--- src/rtl/pu_enc_pkg.sv ---
// Shared types and constants for the PU instruction encoder.
// Instruction classes, field widths, op/flag/li-op codes and the descriptor payload.
package pu_enc_pkg;

  localparam int unsigned INSN_W  = 16;
  localparam int unsigned CLS_W   = 5;
  localparam int unsigned REG_W   = 2;
  localparam int unsigned OP_W    = 3;
  localparam int unsigned FF_W    = 2;
  localparam int unsigned IMM_W   = 8;
  localparam int unsigned NUM_CLS = 20;

  typedef enum logic [CLS_W-1:0] {
    CLS_NOP    = 5'd0,
    CLS_HALT   = 5'd1,
    CLS_CAL_RR = 5'd2,
    CLS_EVA    = 5'd3,
    CLS_JP_RR  = 5'd4,
    CLS_SM_RR  = 5'd5,
    CLS_LM_RR  = 5'd6,
    CLS_CAL_RI = 5'd7,
    CLS_JP_I   = 5'd8,
    CLS_SM_I   = 5'd9,
    CLS_JP_PC  = 5'd10,
    CLS_JP_RA  = 5'd11,
    CLS_LI_SM  = 5'd12,
    CLS_LI     = 5'd13,
    CLS_LIL    = 5'd14,
    CLS_LIH    = 5'd15,
    CLS_LM_I   = 5'd16,
    CLS_LM_RI  = 5'd17,
    CLS_SM_RI  = 5'd18,
    CLS_CMP_I  = 5'd19
  } cls_e;

  localparam logic [OP_W-1:0] OP_ADD = 3'd0;
  localparam logic [OP_W-1:0] OP_XOR = 3'd7;

  localparam logic [FF_W-1:0] FF_UC = 2'd0;
  localparam logic [FF_W-1:0] FF_ZE = 2'd1;
  localparam logic [FF_W-1:0] FF_CA = 2'd2;
  localparam logic [FF_W-1:0] FF_SG = 2'd3;

  localparam logic [1:0] LIOP_SM  = 2'd0;
  localparam logic [1:0] LIOP_LI  = 2'd1;
  localparam logic [1:0] LIOP_LIL = 2'd2;
  localparam logic [1:0] LIOP_LIH = 2'd3;

  typedef enum logic [1:0] {
    ST_IDLE = 2'd0,
    ST_RUN  = 2'd1,
    ST_DONE = 2'd2
  } state_e;

  typedef struct packed {
    logic [CLS_W-1:0] cls;
    logic [REG_W-1:0] rw;
    logic [REG_W-1:0] ra;
    logic [REG_W-1:0] rb;
    logic [OP_W-1:0]  op;
    logic             f;
    logic             p;
    logic             sub;
    logic [FF_W-1:0]  ff;
    logic [IMM_W-1:0] imm;
  } desc_t;

  function automatic logic is_reserved(input logic [CLS_W-1:0] c);
    return c >= CLS_W'(NUM_CLS);
  endfunction

endpackage

--- src/rtl/insn_pack.sv ---
// Combinational descriptor -> 16-bit PU instruction word table.
// Unused bits of every format are driven to zero; unknown classes give NOP.
module insn_pack
  import pu_enc_pkg::*;
(
  input  desc_t             d,
  output logic [INSN_W-1:0] word_c
);

  always_comb begin
    word_c = '0;
    case (d.cls)
      CLS_NOP:    word_c = 16'h0000;
      CLS_HALT:   word_c = 16'h0001;
      CLS_CAL_RR: word_c = {6'b000010, d.rw, d.f, d.op, d.ra, d.rb};
      CLS_EVA:    word_c = {6'b000011, 3'b000, d.op, d.ra, d.rb};
      CLS_JP_RR:  word_c = {6'b000100, d.ff, d.p, d.op, d.ra, d.rb};
      CLS_SM_RR:  word_c = {6'b000110, d.f, 2'b00, d.op, d.ra, d.rb};
      CLS_LM_RR:  word_c = {6'b000111, d.rw, d.f, d.op, d.ra, d.rb};
      CLS_CAL_RI: word_c = {3'b001, d.sub, d.rw, d.ra, d.imm};
      CLS_JP_I:   word_c = {3'b010, d.p, 2'b00, d.ff, d.imm};
      CLS_SM_I:   word_c = {3'b010, 1'b0, 2'b10, d.rb, d.imm};
      CLS_JP_PC:  word_c = {3'b010, d.p, 2'b11, d.ff, d.imm};
      CLS_JP_RA:  word_c = {3'b011, d.p, d.ra, d.ff, d.imm};
      CLS_LI_SM:  word_c = {4'b1000, d.rw, LIOP_SM, 8'h00};
      CLS_LI:     word_c = {4'b1000, d.rw, LIOP_LI, d.imm};
      CLS_LIL:    word_c = {4'b1000, d.rw, LIOP_LIL, d.imm};
      CLS_LIH:    word_c = {4'b1000, d.rw, LIOP_LIH, d.imm};
      CLS_LM_I:   word_c = {4'b1001, d.rw, 2'b00, d.imm};
      CLS_LM_RI:  word_c = {4'b1010, d.rw, d.ra, d.imm};
      CLS_SM_RI:  word_c = {4'b1011, d.ra, d.rb, d.imm};
      CLS_CMP_I:  word_c = {4'b1111, d.ra, 2'b00, d.imm};
      default:    word_c = '0;
    endcase
  end

endmodule

--- src/rtl/insn_enc.sv ---
// Streaming instruction encoder: packs descriptors into PU words and writes them to imem.
// Define INSN_ENC_CHECK_EN to drop reserved classes and flag them on the sticky err port.
module insn_enc
  import pu_enc_pkg::*;
#(
  parameter int unsigned ADDR_W = 8
) (
  input  logic              clk,
  input  logic              rst_n,
  input  logic              start,
  input  logic [ADDR_W-1:0] base,
  input  logic              in_valid,
  output logic              in_ready,
  input  logic [CLS_W-1:0]  cls,
  input  logic [REG_W-1:0]  rw,
  input  logic [REG_W-1:0]  ra,
  input  logic [REG_W-1:0]  rb,
  input  logic [OP_W-1:0]   op,
  input  logic              f,
  input  logic              p,
  input  logic              sub,
  input  logic [FF_W-1:0]   ff,
  input  logic [IMM_W-1:0]  imm,
  output logic              iwe,
  output logic [ADDR_W-1:0] iad,
  output logic [INSN_W-1:0] iwd,
  output logic              busy,
  output logic              done,
  output logic              ovf,
  output logic [ADDR_W-1:0] cnt
`ifdef INSN_ENC_CHECK_EN
  ,
  output logic              err
`endif
);

  state_e              state_q, state_d;
  logic [ADDR_W-1:0]   addr_q;
  logic                last_q;
  desc_t               desc_c;
  logic [INSN_W-1:0]   word_c;
  logic                accept_c, rsvd_c, wr_c, launch_c;

  always_comb begin
    desc_c     = '0;
    desc_c.cls = cls;
    desc_c.rw  = rw;
    desc_c.ra  = ra;
    desc_c.rb  = rb;
    desc_c.op  = op;
    desc_c.f   = f;
    desc_c.p   = p;
    desc_c.sub = sub;
    desc_c.ff  = ff;
    desc_c.imm = imm;
  end

  insn_pack u_pack (
    .d      (desc_c),
    .word_c (word_c)
  );

`ifdef INSN_ENC_CHECK_EN
  assign rsvd_c = is_reserved(cls);
`else
  assign rsvd_c = 1'b0;
`endif

  assign accept_c = in_valid & in_ready;
  assign wr_c     = accept_c & ~rsvd_c;
  assign launch_c = start & (state_q != ST_RUN);

  always_ff @(posedge clk or negedge rst_n) begin
    if (!rst_n) state_q <= ST_IDLE;
    else        state_q <= state_d;
  end

  // Session ends the cycle after its final word (HALT or top address) is written.
  always_comb begin
    state_d = state_q;
    case (state_q)
      ST_IDLE: if (start)  state_d = ST_RUN;
      ST_RUN:  if (last_q) state_d = ST_DONE;
      ST_DONE: if (start)  state_d = ST_RUN;
      default: state_d = ST_IDLE;
    endcase
  end

  always_comb begin
    in_ready = 1'b0;
    busy     = 1'b0;
    done     = 1'b0;
    case (state_q)
      ST_RUN: begin
        busy     = 1'b1;
        in_ready = ~last_q;
      end
      ST_DONE: done = 1'b1;
      default: ;
    endcase
  end

  // cnt trails the write strobe so that iad == base + cnt while iwe is high.
  always_ff @(posedge clk or negedge rst_n) begin
    if (!rst_n) begin
      iwe    <= 1'b0;
      iad    <= '0;
      iwd    <= '0;
      cnt    <= '0;
      ovf    <= 1'b0;
      addr_q <= '0;
      last_q <= 1'b0;
`ifdef INSN_ENC_CHECK_EN
      err    <= 1'b0;
`endif
    end else begin
      iwe <= wr_c;
      if (launch_c) begin
        addr_q <= base;
        cnt    <= '0;
        ovf    <= 1'b0;
        last_q <= 1'b0;
`ifdef INSN_ENC_CHECK_EN
        err    <= 1'b0;
`endif
      end else begin
        if (iwe) cnt <= cnt + ADDR_W'(1);
        if (wr_c) begin
          iad    <= addr_q;
          iwd    <= word_c;
          addr_q <= addr_q + ADDR_W'(1);
          last_q <= (cls == CLS_HALT) || (addr_q == {ADDR_W{1'b1}});
        end
        if ((state_q == ST_RUN) && last_q) begin
          last_q <= 1'b0;
          ovf    <= (iad == {ADDR_W{1'b1}});
        end
`ifdef INSN_ENC_CHECK_EN
        if (accept_c && rsvd_c) err <= 1'b1;
`endif
      end
    end
  end

endmodule

--- config.mk ---
export PLATFORM = ihp-sg13g2
export DESIGN_NAME = insn_enc
export DESIGN_NICKNAME = d
export VERILOG_FILES = /design/src/rtl/pu_enc_pkg.sv /design/src/rtl/insn_pack.sv /design/src/rtl/insn_enc.sv
export SDC_FILE = /design/constraint.sdc
export NUM_CORES = 1
export LEC_CHECK = 0
export ABC_AREA = 1
export BUFFER_PORTS_ARGS = -buffer_cell sg13g2_buf_4
export CAP_MARGIN = 20
export CORE_AREA = 30 30 108 149
export DETAILED_ROUTE_END_ITERATION = 7
export DIE_AREA = 0 0 138 179
export GPL_TIMING_DRIVEN = 0
export PLACE_DENSITY = 0.85
export SKIP_LAST_GASP = 1
export SYNTH_ARGS = -nofsm -noshare
export SYNTH_HDL_FRONTEND = slang
export SYNTH_SLANG_ARGS = --single-unit
export TNS_END_PERCENT = 10
--- constraint.sdc ---
create_clock -name clk -period 1.4 [get_ports clk]
set_clock_uncertainty 0.1 [all_clocks]
set_input_delay 0.14 -clock clk [delete_from_list [all_inputs] [get_ports clk]]
set_output_delay 0.14 -clock clk [all_outputs]
set_load 0.1 [all_outputs]
### After elaboration in Yosys (flattened, before gate mapping)

Cells that the tools add are included.

* output and inout port bits: 37
* logic and storage cells: 66
* register bits: 45
* bits of input ports: 39

* add/sub/neg operators: 2
* mux-type cells: 16
* reductions and logical operators: 10
* equal/unequal tests: 26
* bitwise operators: 4

Operators by type and width (count)
* 16-bit one-hot mux with 19 select lines: 1
* 5-bit by 4-bit equality test with 1-bit output (second input constant): 8
* 8-bit 2-to-1 mux: 4
* 5-bit by 3-bit equality test with 1-bit output (second input constant): 4
* 5-bit equality test (second input constant): 4
* 8-bit by 1-bit adder with 8-bit output (second input constant): 2
* 8-bit equality test (second input constant): 2
* 5-bit by 2-bit equality test with 1-bit output (second input constant): 2
* 1-bit 2-to-1 mux: 8
* 2-bit nonzero test: 3
* 5-bit by 1-bit equality test with 1-bit output (second input constant): 1
* 2-bit 2-to-1 mux: 2
* 2-bit by 1-bit inequality test with 1-bit output (second input constant): 2
* 2-bit one-hot mux with 2 select lines: 1
* 2-bit AND reduction: 2
* 3-bit nonzero test: 1
* 1-bit AND: 2
* 2-bit by 1-bit equality test with 1-bit output (second input constant): 1
* 2-bit equality test (second input constant): 1
* 2-bit logical NOT: 1
* 2-bit inequality test (second input constant): 1
* 1-bit inverter: 2
* 2-bit OR reduction: 1
* 1-bit logical AND: 1
* 1-bit logical OR: 1

### Logic depth before layout (Yosys ltp)

Gate-level depths: netlist of the first run.

* depth after elaboration: 6
* gate-level depth with buffers: 9
* depth with buffers taken out: 9

### Hierarchy

A second synthesis of the first run with hierarchy kept.

* cell total of the unflattened synthesis: 302
* area total of the unflattened synthesis: 4546.8 sq um

By module, submodules not included
* insn_enc: seq. area each 2204.5 sq um, times used 1, area each 3648.7 sq um, cells each 190
* insn_pack: seq. area each 0.0 sq um, times used 1, area each 898.1 sq um, cells each 112

### Least setup slack after synthesis of the first run

Ideal clock, no wire load.

* path type: register to register
* start point: reg iwe
* end point: reg cnt[7]
* cell stages (with the launch flop): 8
* data arrival time: 1182 ps
* clock period less this slack: 1406 ps
* required time: 1176 ps
* slack: -6 ps
* buffers on the path: 0
* setup time: 124 ps
* cells stage by stage: dfrbpq_1 -> nand3_1 -> nor2b_1 -> nand2_1 -> nor2b_2 -> nand2b_1 -> xor2_1 -> nor2_1

* cells in the longest elaborated chain, start to end: 1

RTL lines
* start, declared: line insn_enc.sv:24 `output logic iwe,`
* start signal, assigned: line insn_enc.sv:117 `iwe <= wr_c;`
* 2-bit nonzero test (no source line)
* end signal, assigned: line insn_enc.sv:127 `if (iwe) cnt <= cnt + ADDR_W'(1);`
* end, declared: line insn_enc.sv:30 `output logic [ADDR_W-1:0] cnt`

No other way between the ends.
A chain may end at the register's enable or synchronous reset.

### Worst setup path after layout of the first run

* start point: in start
* end point: reg addr_q[0]

* cells in the longest elaborated chain, start to end: 2
* elaborated cells between the ends (all ways): 3
* classes of those cells: 1 x mux; 1 x bitwise; 1 x reduce/logical

RTL lines
* start, declared: line insn_enc.sv:10 `input logic start,`
* 1-bit AND (*): line insn_enc.sv:71 `assign launch_c = start & (state_q != ST_RUN);`
* 8-bit 2-to-1 mux / 2-bit nonzero test (equally long branches)
* end signal, assigned: line insn_enc.sv:119 `addr_q <= base;`
* end signal, assigned: line insn_enc.sv:131 `addr_q <= addr_q + ADDR_W'(1);`
* end, declared: line insn_enc.sv:38 `logic [ADDR_W-1:0] addr_q;`

Mark *: on every way between the ends. The rest lies on a longest branch, timed or not.

==> results summary, run 1 <==
The flow ran to the end, and the final reports show no timing, DRC or antenna violations. The aggregate negative setup slack is 0 ns. The switching share of power came out at 0.426. In this design, the critical path's most frequently occurring cell is nand2_1. The total wire length after detailed routing came out at 11.3 mm. The number of primary I/O pins is 76. The global-route wire length before repair is 17.1 mm. The footprint of the flip-flops and latches is 2210 sq um. The die outline height came out at 179 um. The layout filler cell count is 477. The placer's final routability congestion estimate came out at 0.542. The gate count after technology mapping came out at 314. Entering global routing, the biggest net connects 9 pins.

The part of the cycle the worst path needs came out at 0.959. The multi-input combinational cell area came out at 1890 sq um. The power spent charging and discharging nets came out at 2.63 mW. The critical path class is in -> reg. The floorplan step set the die width to 138 um. In this run, the number of DRC markers left after iteration 0 of detailed routing was 123.

The routed length per placed instance is 26.4 um. The post-synth design cell area is 4380 sq um. The leakage power of the design is 239 nW.

The kind of end point of the critical path is a register. The total non-filler cell area in the finished layout is 5940 sq um. CTS saw 45 sinks. The synthesis-to-finish area growth came out at 35.8%.

The number of iterations in the first detailed-routing pass came out at 4. The power share of the combinational group is 0.483. Summing over every cut layer, the via total after detailed routing is 2476.

The post-route DRC violation count is 0. The largest incremental delay on the critical path came out at 0.35 ns. The total number of H-tree levels came out at 3. The post-CTS clock slew at the launch and capture registers of the worst setup and hold paths came out at 0.04 ns. The commonest register cell after synthesis is dfrbpq_1.

The count of final setup violators is 0. The path class of the lowest-slack min-delay path is in -> reg. The fraction of the yosys area taken by sequential cells is 0.504. The core region area is 9110 sq um. The count of synthesis-stage warnings from yosys came out at 1. TritonCTS created 9 clock buffers. At the pin with the least slew margin, the transition time is 0.361 ns. Setup repair after global routing could not meet its margin everywhere. For this run, the top clock speed supported by timing is 0.745 GHz. The number of nets produced by synthesis came out at 353. The total die area is 24700 sq um. In the final layout, the share of cells above drive strength 1 is 0.252. The post-synthesis sequential element count came out at 45.

The critical path data arrival time came out at 1.34 ns. The total overflow left after global routing is 0. 0 antenna diodes ended up in the layout. The maximum count of clock buffers along a single path is 2. Once placement finished, the instance area stood at 5580 sq um. Port buffering added 75 buffers. The number of tap cells added at floorplan is 0. The fraction of power consumed by the clock network is 0.084.

Across every metal layer, demand over resource in global routing totals 0.0637. Along the worst path, the maximum fanout reaches 8. The starting density of the core came out at 0.480.

The time the worst path needs with I/O delays and setup came out at 1.34 ns. The count of endpoints failing hold in the final timing report was 0. The number of antenna violations at the first check in global routing is 0. The cell area power density is 1040 nW/um^2. The endpoint required time on the critical path came out at 1.40 ns.

The library cell used most frequently in the layout, excluding fill and tap cells, is buf_4. The critical path goes through dlygate4sd3_1 > buf_4 > nand2_1 > inv_1 > buf_2 > buf_1 > nand2_1 > o21ai_1. The clock network latency to the later pin of the worst-skew pair is 0.23 ns. The via count of the first global-routing pass is 2407.

The number of max-fanout violations in the final report came out at 0. The remaining antenna violation count after routing is 0. The detailed placement HPWL came out at 9.34 mm. After the last flow step, the layout net total stands at 467. The number of unique standard cell types used by synthesis came out at 24.

Max-cap violations in this run came to 0. The internal power of the cells came out at 3.54 mW. The number of max-slew violations in the final report was 0.

The fraction of power consumed by sequential logic is 0.433. The vias per cell is 5.77. The buffering stage count on the worst path with inverters included came out at 5. The final core utilization is 0.652.

The worst max-slew margin expressed relative to the limit is 0.856. The cell sitting at the root of the clock tree is a buf_4. The peak ir drop on the vdd network is 9.54 mV. The cell family contributing the most delay on the critical path is buffers and inverters. The standard-cell row count came out at 31. The top cell types in the final layout, fill and taps aside, are buf_4 (87), nand2_1 (69), nor2_1 (46). The cell with the biggest individual delay on the critical path is dlygate4sd3_1. STA classifies the critical path startpoint as an input port. The per-instance average area after synthesis came out at 13.9 sq um. TritonCTS built the clock tree.
-- cell usage after synthesis, types with 2 or more instances --
cell type   n  share of area
nor2b_1     8          0.017
a21o_1      3         0.0087
a22oi_1     5          0.012
o21ai_1    14          0.029
nor3_1     13          0.027
nand2_2     2         0.0050
nor3_2      2         0.0075
dfrbpq_1   45           0.50
nor2_2      2         0.0050
nand2_1    69           0.11
a21oi_1    25          0.052
nand3_1    24          0.050
nor2_1     46          0.076
buf_2       5          0.010
nand2b_1    6          0.012
inv_2       2         0.0033
buf_4       2         0.0066
inv_1      34          0.042
nor4_1      2         0.0050
-- power groups by stage --
stage / clock, mW / sequential [mW] / combinational (mW)
after floorplan: 0 / 3.88 / 0.840
after global placement: 0 / 2.68 / 2.87
after detailed placement: 0 / 2.70 / 2.96
after CTS: 0.530 / 2.68 / 3.00
after global routing: 0.587 / 2.72 / 3.17
final: 0.516 / 2.68 / 2.98
-- final timing paths --
check | from | endpoint | slack [ns] | depth (start not counted)
max | start | addr_q[0]$_DFFE_PN0P_ | 0.06 | 8
min reg2reg | iwd[13]$_DFFE_PN0P_ | iwd[13]$_DFFE_PN0P_ | 0.21 | 2
min in group asynchronous | rst_n | cnt[7]$_DFFE_PN0P_ | 0.13 | 2
min | base[6] | addr_q[6]$_DFFE_PN0P_ | 0.02 | 3
max in group asynchronous | rst_n | addr_q[4]$_DFFE_PN0P_ | 0.36 | 5
max reg2reg | state_q[0]$_DFFE_PN0P_ | addr_q[6]$_DFFE_PN0P_ | 0.10 | 8
-- metrics by stage --
step / hold WS, ns / power, mW / cells / setup WS, ns
floorplan: 0.122 / 4.72 / 314 / 0.00212
global placement: 0.185 / 5.55 / 389 / 0.129
detailed placement: 0.193 / 5.66 / 404 / -0.0993
CTS: 0.00551 / 6.21 / 429 / 0.0136
global route: 0.00253 / 6.47 / 429 / -0.0247
finish: 0.0172 / 6.18 / 429 / 0.0569
-- cell families (layout without fill, tap and decap cells) --
group / count (synthesis) / in the layout / synth area share
simple gates: 177 / 177 / 0.326
xor+xnor: 1 / 1 / 0.00332
compound gates: 47 / 47 / 0.102
buf+inv: 44 / 159 / 0.0651
flops: 45 / 45 / 0.504
-- area by class of cell --
type,count,share of cell area
Buffer,7,0.0125
Clock inverter,3,0.00275
Multi-Input combinational cell,225,0.318
Sequential cell,45,0.371
Clock buffer,9,0.0220
Timing Repair Buffer,103,0.238
Inverter,37,0.0354
-- state kept, by name, indices dropped and copies added (netlist names) --
signal and flops:
iwd 16, last_q 1, cnt 8, iad 8, iwe 1, ovf 1, addr_q 8, state_q 2
-- worst reg2reg max path: stages (launching register included) --
cell,delay [ns]
dfrbpq_1,0.21
nand2_2,0.10
nor3_2,0.13
buf_4,0.13
buf_2,0.13
buf_2,0.11
buf_2,0.12
nand3_1,0.10
nand3_1,0.05
-- metal layers --
layer | GRT usage | routed length [um] | vias to the layer above
Metal2 | 0.166 | 5950 | 1118
Metal4 | 0.000376 | 465 | 0
Metal1 | - | - | 1278
Metal3 | 0.0971 | 4910 | 80
Metal5 | 0 | 0 | -
-- repair_timing --
action | CTS | global route
hold endpoints to repair | 13 | 0
pin swaps | 1 | 0
hold buffers | 12 | 0
setup buffers | 1 | 0
resized for setup | 2 | 5
endpoints found under the setup margin | 20 | 22
Note: power is estimated with default switching activity, not from simulation.
==> run 2: changes to the inputs <==
CAP_MARGIN = default   (was 20)
CTS_CLUSTER_DIAMETER = 40   (was default)
PLACE_DENSITY = 0.76   (was 0.85)
==> run 2 against run 1 <==
Fmax grew 0.87%; flip-flop and latch count stayed put; critical path depth is the same; final area increased by 1.3%; clock power rose by 11%; total power grew 1.3%; critical path type is now reg -> reg; largest cell class unchanged; largest power group unchanged; highest routed layer is now Metal5.
==> results summary, run 2 (synthesis gave the netlist of run 1 again) <==
The flow ran to the end, and the final reports show no timing, DRC or antenna violations. The maximum count of clock buffers along a single path is 2. Detailed routing placed a total of 4.83 mm of wire on Metal3. The starting density of the core is 0.480. The number of flip-flops in the largest register came out at 16. The number of primary I/O pins is 76.

The kind of end point of the critical path is a register. The post-route DRC violation count came out at 0. The number of sinks on the clock net is 45.

The floorplan step defined a die boundary enclosing 24700 sq um. In the final design database the tool counted 470 nets. The via count of the first global-routing pass came out at 2427.

The clock network latency to the later pin of the worst-skew pair came out at 0.23 ns. The leakage power of the design came out at 231 nW. The total congestion overflow after global routing came out at 0. The startpoint identified for the worst hold timing path is sub. The maximum number of pins on one net before global-route repair came out at 9. The slew of the pin with the lowest slew margin is 0.375 ns.

STA classifies the critical path startpoint as a register. The largest fanout on the critical path is 8. The number of standard cells in the final layout excluding fillers is 436. CTS built an H-tree with a depth of 3.

Measured against its own limit, the worst slew margin works out to 0.850. The number of cells in the design after placement came out at 404. The number of max-slew violations in the final report came out at 0.

The first detailed-routing pass took 4 iterations. The first global-routing pass estimated 16.7 mm of wire. In the layout the commonest cells are buf_4 (87), nand2_1 (69), nor2_1 (46).

The total Metal4 wirelength after detailed routing is 547 um. The region available for standard cell placement spans 9110 sq um. The floorplan has 31 rows. The number of DRC violations after detailed-routing iteration 0 is 121. The fraction of final layout cells sized beyond drive strength 1 is 0.250. The cell area power density is 1040 nW/um^2. The number of antenna violations at the first check in global routing was 0. Once detail routing completed, the nets flagged for antenna violations numbered 0. The worst hold path was traced through 3 stages. The capturing point of the worst reg2reg path is iad[3]$_DFFE_PN0P_. After clock tree synthesis, the clock-pin slew on the worst setup and hold paths is 0.05 ns.

The vias per cell came out at 5.64. The placer's final routability congestion estimate came out at 0.543. The cell sitting at the root of the clock tree is a buf_4.

The count of final setup violators came out at 0. The Metal2 wire length is 5.88 mm. Detailed placement finished with a half-perimeter wire length of 9.20 mm.

The number of cell instances on the worst register-to-register path came out at 8. The register with the most flip-flops in the final layout is iwd. For hold timing, the worst endpoint is iwd[12]$_DFFE_PN0P_. The critical path class is reg -> reg. The highest clock rate came out at 0.751 GHz. The layout filler cell count is 484.

STA puts the critical path data required time at 1.40 ns. The worst register-to-register path begins at state_q[0]$_DFFE_PN0P_. The number of max-fanout violations in the final report is 0. The footprint of the flip-flops and latches is 2210 sq um. The time the worst path needs with I/O delays and setup is 1.33 ns. The part of the cycle the worst path needs is 0.951.

Max-cap violations in this run came to 0. The count of endpoints failing hold in the final timing report is 0. Compared with the post-synthesis result, the final layout area differs by 37.6%. The number of buffer cells added on primary ports is 75.

The total CTS buffers came out at 9. The die outline height is 179 um. The path class of the lowest-slack min-delay path is in -> reg. 0 antenna diodes ended up in the layout. The final core utilization came out at 0.661. The clock tree from TritonCTS is built. The routed length per placed instance came out at 25.8 um. The slack of the worst reg-to-reg path is 0.07 ns. The via count is 2457. The peak ir drop on the vdd network is 28.5 mV. The overall track demand over capacity in global routing is 0.0628. Leaving out fill and tap cells, the most frequent cell in the layout is buf_4.

Setup repair after global routing could not meet its margin everywhere. The number of tap cells added at floorplan came out at 0. The total wire length after detailed routing is 11.3 mm. At the worst endpoint, the arrival time is 1.33 ns.

Summing all multi-input logic gate instances after layout gives 1890 sq um. From left edge to right edge, the die measures 138 um.
[run 2: metal layers]
layer | global-route usage | share of wire | up-vias
Metal1 | - | - | 1285
Metal2 | 0.170 | 0.52 | 1093
Metal3 | 0.0905 | 0.43 | 77
Metal4 | 0.00113 | 0.049 | 2
Metal5 | 0 | 0.00027 | -
[run 2: through the flow]
step | hold slack [ns] | worst slack [ns] | power (mW) | setup TNS, ns | instance area (sq um)
final | 0.0193 | 0.0684 | 6.25 | 0 | 6020
after global routing | 0.00136 | -0.0239 | 6.53 | -0.102 | 6020
after global placement | 0.185 | 0.113 | 5.56 | 0 | 5470
after CTS | 0.00360 | -0.0481 | 6.27 | -0.177 | 5990
after detailed placement | 0.195 | -0.113 | 5.66 | -1.39 | 5580
after floorplan | 0.122 | 0.00212 | 4.72 | 0 | 4380
[run 2: timing repair]
item,in CTS,in global routing
pin swaps,1,0
endpoints found under the hold margin,15,1
hold buffers,14,1
resized for setup,2,6
setup endpoints to repair,21,24
setup buffers,1,0
[run 2: critical path: stages (launching register included)]
cell and delay [ns]:
dfrbpq_1 0.21, nand2_2 0.10, nor3_2 0.14, buf_4 0.13, buf_2 0.13, buf_2 0.12
buf_2 0.14, nand2_1 0.08, o21ai_1 0.05
[run 2: worst max path at each step]
| stage | startpoint | end | slack (ns) | cells past startpoint |
|---|---|---|---|---|
| floorplan | cnt[0]$_DFFE_PN0P_ | cnt[7]$_DFFE_PN0P_ | 0.002 | 7 |
| global placement | cls[2] | iwd[0]$_DFFE_PN0P_ | 0.11 | 7 |
| detailed placement | state_q[0]$_DFFE_PN0P_ | iad[3]$_DFFE_PN0P_ | -0.11 | 8 |
| CTS | state_q[0]$_DFFE_PN0P_ | iwd[2]$_DFFE_PN0P_ | -0.05 | 8 |
| global route | state_q[0]$_DFFE_PN0P_ | iad[3]$_DFFE_PN0P_ | -0.02 | 8 |
| finish | state_q[0]$_DFFE_PN0P_ | iad[3]$_DFFE_PN0P_ | 0.07 | 8 |
[run 2: where the power goes]
group,total [mW],switching [mW],internal [mW]
clock,0.575,0.300,0.275
sequential,2.68,0.222,2.45
combinational,3.00,2.15,0.850
total,6.25,2.67,3.58
[run 2: layout make-up]
| type | count | area share |
|---|---|---|
| flip-flops and latches | 45 | 0.366 |
| multi-input cells | 225 | 0.314 |
| repair buffers | 106 | 0.244 |
| inverters | 37 | 0.0349 |
| clock buffers | 13 | 0.0265 |
| plain buffers | 7 | 0.0123 |
| clock inverters | 3 | 0.00271 |
